--- src/rtl/xbar_w_buffer.sv ---
// W-channel beat buffer: DEPTH-entry circular FIFO with occupancy, almost-full and burst counters.
// Optional store-and-forward release is enabled by defining XBAR_W_STORE_FWD_EN.
module xbar_w_buffer #(
    parameter int DATA_WIDTH  = 32,
    parameter int STRB_WIDTH  = DATA_WIDTH / 8,
    parameter int DEPTH       = 4,
    parameter int AFULL_LEVEL = DEPTH - 1
) (
    input  logic                         ACLK,
    input  logic                         ARESET,
    input  logic [DATA_WIDTH-1:0]        s_WDATA,
    input  logic [STRB_WIDTH-1:0]        s_WSTRB,
    input  logic                         s_WLAST,
    input  logic                         s_WVALID,
    output logic                         s_WREADY,
    output logic [DATA_WIDTH-1:0]        m_WDATA,
    output logic [STRB_WIDTH-1:0]        m_WSTRB,
    output logic                         m_WLAST,
    output logic                         m_WVALID,
    input  logic                         m_WREADY,
    output logic [$clog2(DEPTH):0]       count,
    output logic                         almost_full,
    output logic [$clog2(DEPTH):0]       bursts
);

    localparam int PTR_W = $clog2(DEPTH);
    localparam int CNT_W = PTR_W + 1;
    localparam logic [CNT_W-1:0] DEPTH_C = CNT_W'(DEPTH);
    localparam logic [CNT_W-1:0] AFULL_C = CNT_W'(AFULL_LEVEL);

    logic [DATA_WIDTH-1:0] mem_data [DEPTH];
    logic [STRB_WIDTH-1:0] mem_strb [DEPTH];
    logic                  mem_last [DEPTH];

    logic [PTR_W-1:0] wr_ptr;
    logic [PTR_W-1:0] rd_ptr;
    logic             push;
    logic             pop;
    logic             push_last;
    logic             pop_last;

    // Ready and valid come only from registered occupancy, so neither side sees the other combinationally.
    assign s_WREADY    = (count != DEPTH_C);
    assign almost_full = (count >= AFULL_C);

`ifdef XBAR_W_STORE_FWD_EN
    // A full buffer with no complete burst can never complete one; release anyway to avoid deadlock.
    assign m_WVALID = (bursts != '0) || ((count == DEPTH_C) && (bursts == '0));
`else
    assign m_WVALID = (count != '0);
`endif

    assign m_WDATA = mem_data[rd_ptr];
    assign m_WSTRB = mem_strb[rd_ptr];
    assign m_WLAST = mem_last[rd_ptr];

    assign push      = s_WVALID && s_WREADY;
    assign pop       = m_WVALID && m_WREADY;
    assign push_last = push && s_WLAST;
    assign pop_last  = pop && m_WLAST;

    // Payload storage is deliberately not reset.
    always_ff @(posedge ACLK) begin
        if (push && !ARESET) begin
            mem_data[wr_ptr] <= s_WDATA;
            mem_strb[wr_ptr] <= s_WSTRB;
            mem_last[wr_ptr] <= s_WLAST;
        end
    end

    always_ff @(posedge ACLK) begin
        if (ARESET) begin
            wr_ptr <= '0;
            rd_ptr <= '0;
            count  <= '0;
            bursts <= '0;
        end else begin
            if (push) begin
                wr_ptr <= wr_ptr + PTR_W'(1);
            end
            if (pop) begin
                rd_ptr <= rd_ptr + PTR_W'(1);
            end
            if (push && !pop) begin
                count <= count + CNT_W'(1);
            end else if (pop && !push) begin
                count <= count - CNT_W'(1);
            end
            if (push_last && !pop_last) begin
                bursts <= bursts + CNT_W'(1);
            end else if (pop_last && !push_last) begin
                bursts <= bursts - CNT_W'(1);
            end
        end
    end

endmodule

--- config.mk ---
export PLATFORM = ihp-sg13g2
export DESIGN_NAME = xbar_w_buffer
export DESIGN_NICKNAME = d
export VERILOG_FILES = /design/src/rtl/xbar_w_buffer.sv
export SDC_FILE = /design/constraint.sdc
export NUM_CORES = 1
export LEC_CHECK = 0
export BUFFER_PORTS_ARGS = -buffer_cell sg13g2_buf_2
export CAP_MARGIN = 20
export CORE_ASPECT_RATIO = 2
export CORE_MARGIN = 20
export CORE_UTILIZATION = 58
export CTS_CLUSTER_SIZE = 7
export DETAILED_ROUTE_END_ITERATION = 8
export PLACE_DENSITY_LB_ADDON = 0.25
export RECOVER_POWER = 25
export SLEW_MARGIN = 10
export SYNTH_ARGS = -nofsm -noshare
export SYNTH_HDL_FRONTEND = slang
export SYNTH_SLANG_ARGS = --single-unit
--- constraint.sdc ---
create_clock -name ACLK -period 1.4 [get_ports ACLK]
set_input_delay 0.07 -clock ACLK [delete_from_list [all_inputs] [get_ports ACLK]]
set_output_delay 0.07 -clock ACLK [all_outputs]
set_load 0.01 [all_outputs]
==> summary.txt, run 1 <==
status = complete, but fails checks
violated checks = max-fanout violations
placed insts = 696
post-synthesis mux area share = 0.316
largest net degree at the start of global routing = 17
drt first-iter violations = 191
vias in the first global route = 5,010
post-layout minimum cycle time = 1.34 ns
Syn Std Cell Area = 0.0131 mm^2
Ys Warns = 1
Post-synth top cells = dfrbpq_1, mux2_1, mux4_1
Clock Root Buffer = buf_8
Lkg Pwr = 460 nW
clock tree buffer depth = 3
fin. max-slew vios = 0
CTS sink count = 160
power per cell area = 887 mW/mm^2
Synth top area share = 0.597
final std cells w/o fill = 784
simple-gate portion of the synthesized area = 0.0287
complex-gate fraction of the synthesized area = 0.00829
ANT nets after route = 0
placed cell areas = 0.0150 mm^2
DR WL Metal3 = 8990 um
Slew headroom = 0.889
Final Hold Viols = 0
Area Growth Syn to Fin = 31.1%
routed vias/inst = 5.72
Worst-Skew Late Latency = 0.37 ns
Synth cell types = 29
Final setup viols = 0
max-fanout violation count = 1
cts bufs inserted = 49
Hold Path Class = primary input to flop
n_taps = 0
CP Class = flop to flop
global-route wire length before repair = 36,000 um
share of layout cells above drive strength 1 = 0.213
clk_skew = 0.00655 ns
HPWL after DPL = 17,000 um
wire length on Metal2 = 13,800 um
Post-Layout Inst Area = 0.0172 mm^2
Overall Power = 0.0153 W
#FFs+latches synth = 160
Routed WL = 23,200 um
Starting Density = 0.595
Buffers on Ports = 86
initial antenna violation count = 0
fin nets = 827
CTS H-tree lvls = 5
CTS tree = built
cell count after synthesis = 440
Max-cap violations = 0
largest family of logic cells by synthesized area = multiplexers
Diodes inserted = 0
GRT overflow = 0
Slew @ Worst Pin = 0.279 ns
Startpoint Class = flop
vias = 4,483
most frequent cell after synthesis = dfrbpq_1
Worst Path Max Fanout = 7
CP endpoint kind = flop
DRT Pass-1 Iters = 4
Worst EP required = 1.64 ns
Avg WL per Cell = 29.7 um
Die Area = 0.0370 mm^2
Fmax = 0.749 GHz
unrepaired setup endpoints after global routing = true
post-synthesis xor/xnor area fraction = 0.00553
cell type with the highest aggregate area in the netlist = dfrbpq_1
row cnt = 55
Tcrit/Tclk final = 0.954
routability cong. = 0.519
synth top area cells = dfrbpq_1, mux2_1, mux4_1
post-synthesis sequential area ratio = 0.597
Avg Cell Area, Syn = 29.8 um^2
worst hold margin = 0.0592 ns
drc violations = 0
Max VDD drop = 8.84 mV
Clock transition at path regs = 0.03 ns
total core area = 0.0221 mm^2
die height = 253 um
I/O pin count = 87
All-Layer GR Usage = 0.0867
Metal4 routed wirelength = 475 um
die span in x = 146 um
Worst Path Arrival = 1.58 ns
Most used DFF post-synth = dfrbpq_1
## final cells by class
| cell class | instances | area (um^2) |
|---|---|---|
| tie cells | 160 | 1160 |
| repair buffers | 169 | 1980 |
| multi-input cells | 241 | 4710 |
| fillers | 782 | 4840 |
| flip-flops and latches | 160 | 7840 |
| inverters | 5 | 27.2 |
| clock buffers | 49 | 1500 |
## flip-flops by register name, summed over array words and instances, names as in the netlist, named ones only
name      count
bursts        3
mem_strb     16
mem_data    128
count         3
wr_ptr        2
mem_last      4
rd_ptr        2
## metrics by stage
step           setup WS, ns   util  setup TNS (ns)
2_1_floorplan         0.207      -               0
3_3_place_gp          0.139  0.680               0
3_5_place_dp         0.0707  0.680               0
4_1_cts             0.00733  0.779               0
5_1_grt           -0.000992  0.781       -0.000992
6_report             0.0641  0.781               0
## timing repair
action | 4_1_cts | 5_1_grt
endpoints found under the setup margin | 33 | 25
hold buffers | 38 | 0
gates resized for setup | 13 | 4
gates cloned | 0 | 0
setup buffers | 0 | 1
endpoints found under the hold margin | 150 | 0
pin swaps | 0 | 2
## worst max-delay path, stage by stage (launching register included)
cell,delay [ns]
dfrbpq_1,0.24
nor2_2,0.07
a21o_1,0.20
nor4_2,0.16
buf_2,0.19
buf_4,0.17
mux2_1,0.18
## placed cells by master (no fill, tap or decap), drive strengths merged, types with 4 or more instances in the layout
cell / instances
nor4: 4
inv: 5
a21oi: 5
mux4: 37
buf: 180
dlygate4sd3: 38
nand2: 5
nor2b: 4
dfrbpq: 160
tiehi: 160
mux2: 151
nor2: 11
## cells by family after synthesis
family | count (synthesis)
AOI/OAI and AO/OA | 11
and+or+nand+nor | 37
xor gates and xnor gates | 5
buffers and inverters | 38
other | 1
muxes | 188
DFF | 160
## where the power goes
| group | switching (W) | total, W | internal (W) |
|---|---|---|---|
| Clock | 0.00148 | 0.00486 | 0.00338 |
| Combinational | 0.000696 | 0.00198 | 0.00128 |
| Sequential | 0.000482 | 0.00842 | 0.00794 |
## metal layers
| layer | GRT usage | part of all wire |
|---|---|---|
| Metal2 | 0.242 | 0.59 |
| Metal5 | 0 | 0 |
| Metal3 | 0.118 | 0.39 |
| Metal4 | 0.00135 | 0.020 |
## path summary, 6_finish.rpt
path,startpoint,to,slack (ns),depth (start not counted)
hold reg to reg,mem_data[2][21],mem_data[2][21],0.32,1
setup reg to reg,count[0],mem_data[1][24],0.06,6
setup / recovery,count[0],mem_data[1][24],0.06,6
hold / removal,m_WREADY,rd_ptr[1],0.06,4
(Power assumes the default switching activity.)
==> run 2, diff against run 1 <==
==> constraint.sdc (replaced) <==
create_clock -name ACLK -period 1.4 [get_ports ACLK]
set_input_delay 0.42 -clock ACLK [delete_from_list [all_inputs] [get_ports ACLK]]
set_output_delay 0.42 -clock ACLK [all_outputs]
set_load 0.01 [all_outputs]
==> summary.txt, run 2 (synthesis results as in run 1) <==
status = complete, but fails checks (unchanged)
violated checks = max-fanout violations, negative setup slack (was max-fanout violations)
unrepaired setup endpoints after global routing = true (unchanged)
Crit path max-delay family = buffers and inverters (unchanged)
HPWL after DPL = 17,400 um (was 17,000 um)
hold path depth = 2 (was 4)
CTS H-tree lvls = 5 (unchanged)
Starting Density = 0.595 (unchanged)
Filler cells = 783 (was 782)
Overall Power = 0.0153 W (about the same)
Lkg Pwr = 474 nW (was 460 nW)
I/O pin count = 87 (unchanged)
Sequential Area = 0.00784 mm^2 (about the same)
Fmax = 0.646 GHz (was 0.749 GHz)
Final TNS setup = -5.87 ns (was 0 ns)
Final Hold Viols = 0 (unchanged)
CP peak stage delay = 0.24 ns (about the same)
Slew @ Worst Pin = 0.303 ns (was 0.279 ns)
Die Area = 0.0370 mm^2 (unchanged)
Final setup viols = 78 (was 0)
Worst EP required = 0.98 ns (was 1.64 ns)
post-layout minimum cycle time = 1.55 ns (was 1.34 ns)
DRT Pass-1 Iters = 4 (unchanged)
Worst Path Max Fanout = 3 (was 7)
largest net degree at the start of global routing = 17 (unchanged)
Clock power frac = 0.317 (was 0.319)
Startpoint Class = flop (unchanged)
share of power burned in registers = 0.551 (was 0.552)
max-fanout violation count = 1 (unchanged)
Largest regs = mem_data x128, mem_strb x16, mem_last x4 (unchanged)
critical-path cell list = buf_2 > buf_8 > mux4_1 > buf_2 (was nor2_2 > a21o_1 > nor4_2 > buf_2 > buf_4 > mux2_1)
power per cell area = 897 mW/mm^2 (was 887 mW/mm^2)
n_taps = 0 (unchanged)
Buffers on Ports = 86 (unchanged)
die height = 253 um (unchanged)
max FFs per register = 128 (unchanged)
Worst Reg-to-Reg Cells = 6 (unchanged)
ANT nets after route = 0 (unchanged)
All-Layer GR Usage = 0.0866 (was 0.0867)
Hold Path Class = primary input to flop (unchanged)
total core area = 0.0221 mm^2 (unchanged)
critical path depth = 4 (was 6)
CP endpoint kind = primary output (was flop)
share of layout cells above drive strength 1 = 0.230 (was 0.213)
global-route wire length before repair = 35,800 um (was 36,000 um)
vias in the first global route = 4,822 (was 5,010)
CTS sink count = 160 (unchanged)
Area Growth Syn to Fin = 29.9% (was 31.1%)
CP Buf/Inv Count = 3 (was 2)
Routed WL = 23,100 um (was 23,200 um)
commonest non-fill, non-tap cell in the layout = tiehi
post-layout util = 0.774 (was 0.781)
Clock transition at path regs = 0.03 ns (about the same)
worst hold margin = 0.273 ns (was 0.0592 ns)
Tcrit/Tclk final = 1.11 (was 0.954)
Diodes inserted = 0 (unchanged)
drc violations = 0 (unchanged)
hold_buf cts = 0 (was 38)
fin worst setup slack = -0.149 ns (was 0.0641 ns)
CP Class = flop to primary output (was flop to flop)
Clock Root Buffer = buf_8 (unchanged)
vias = 4,332 (was 4,483)
Avg WL per Cell = 30.6 um (was 29.7 um)
Power Internal = 0.0126 W (about the same)
Max-cap violations = 0 (unchanged)
routability cong. = 0.522 (was 0.519)
fin. max-slew vios = 0 (unchanged)
CTS tree = built (unchanged)
clock tree buffer depth = 3 (unchanged)
row cnt = 55 (unchanged)
Most flops, register = mem_data (unchanged)
Slew headroom = 0.879 (was 0.889)
Sw Share = 0.174 (about the same)
Gate power share = 0.131 (was 0.130)
Psw = 0.00266 W (about the same)
drt first-iter violations = 188 (was 191)
cell mode on critical path = buf_2
die span in x = 146 um (unchanged)
Worst Path Arrival = 1.13 ns (was 1.58 ns)
area of the multi-input gates = 0.00468 mm^2 (was 0.00471 mm^2)
clk_skew = 0.00709 ns (was 0.00655 ns)
GRT overflow = 0 (unchanged)
Max VDD drop = 19.4 mV (was 8.84 mV)
routed vias/inst = 5.74 (was 5.72)
cts bufs inserted = 49 (unchanged)
CP max stage cell = dfrbpq_2 (was dfrbpq_1)
Worst-Skew Late Latency = 0.36 ns (was 0.37 ns)
initial antenna violation count = 0 (unchanged)
commonest cells after routing, fill and taps aside = tiehi, dfrbpq_1, mux2_1, buf_2, buf_8 (was dfrbpq_1, tiehi, mux2_1, buf_2, buf_8)
fin nets = 798 (was 827)
-- run 2: changes by cell type in the layout (fill, tap and decap cells not counted), sizes merged --
cell	delta
dlygate4sd3	-38
buf	+9
-- run 2: path summary, 6_finish.rpt --
path              slack (ns)         endpoint   startpoint
setup / recovery       -0.15          m_WLAST         flop
hold / removal          0.27  mem_data[2][16]  s_WDATA[16]
hold reg to reg         0.30      mem_last[3]  mem_last[3]
setup reg to reg       -0.05  mem_data[1][21]     count[1]
-- run 2: layout make-up --
cell class              instances  share of cell area
flip-flops and latches        160               0.460
clock buffers                  49              0.0882
tie cells                     160              0.0681
inverters                       5             0.00160
repair buffers                140               0.108
multi-input cells             241               0.275
-- run 2: repair_timing --
action / 4_1_cts / 5_1_grt
pin swaps: 1 / 1
setup buffers: 5 / 2
gates resized for setup: 18 / 1
setup endpoints to repair: 38 / 37
cloned: 0 / 0
-- run 2: power groups by stage --
stage | logic (W) | clock network (W) | registers (W)
floorplan | 0.00137 | 0 | 0.00827
global placement | 0.00188 | 0 | 0.00841
detailed placement | 0.00192 | 0 | 0.00849
CTS | 0.00203 | 0.00489 | 0.00845
global route | 0.00217 | 0.00509 | 0.00854
finish | 0.00201 | 0.00486 | 0.00844
-- run 2: stage by stage --
stage | worst slack [ns] | area [um^2] | instances
floorplan | 0.0942 | 14300 | 599
global placement | -0.0176 | 15300 | 699
detailed placement | -0.0310 | 15300 | 699
CTS | -0.167 | 17100 | 753
global route | -0.208 | 17100 | 755
finish | -0.149 | 17100 | 755
-- run 2: routing by layer --
layer	wire length [um]	vias to the layer above	GRT usage
Metal2	13500	1978	0.239
Metal4	645	0	0.00307
Metal5	0	-	0
Metal3	8980	82	0.119
Metal1	-	2272	-
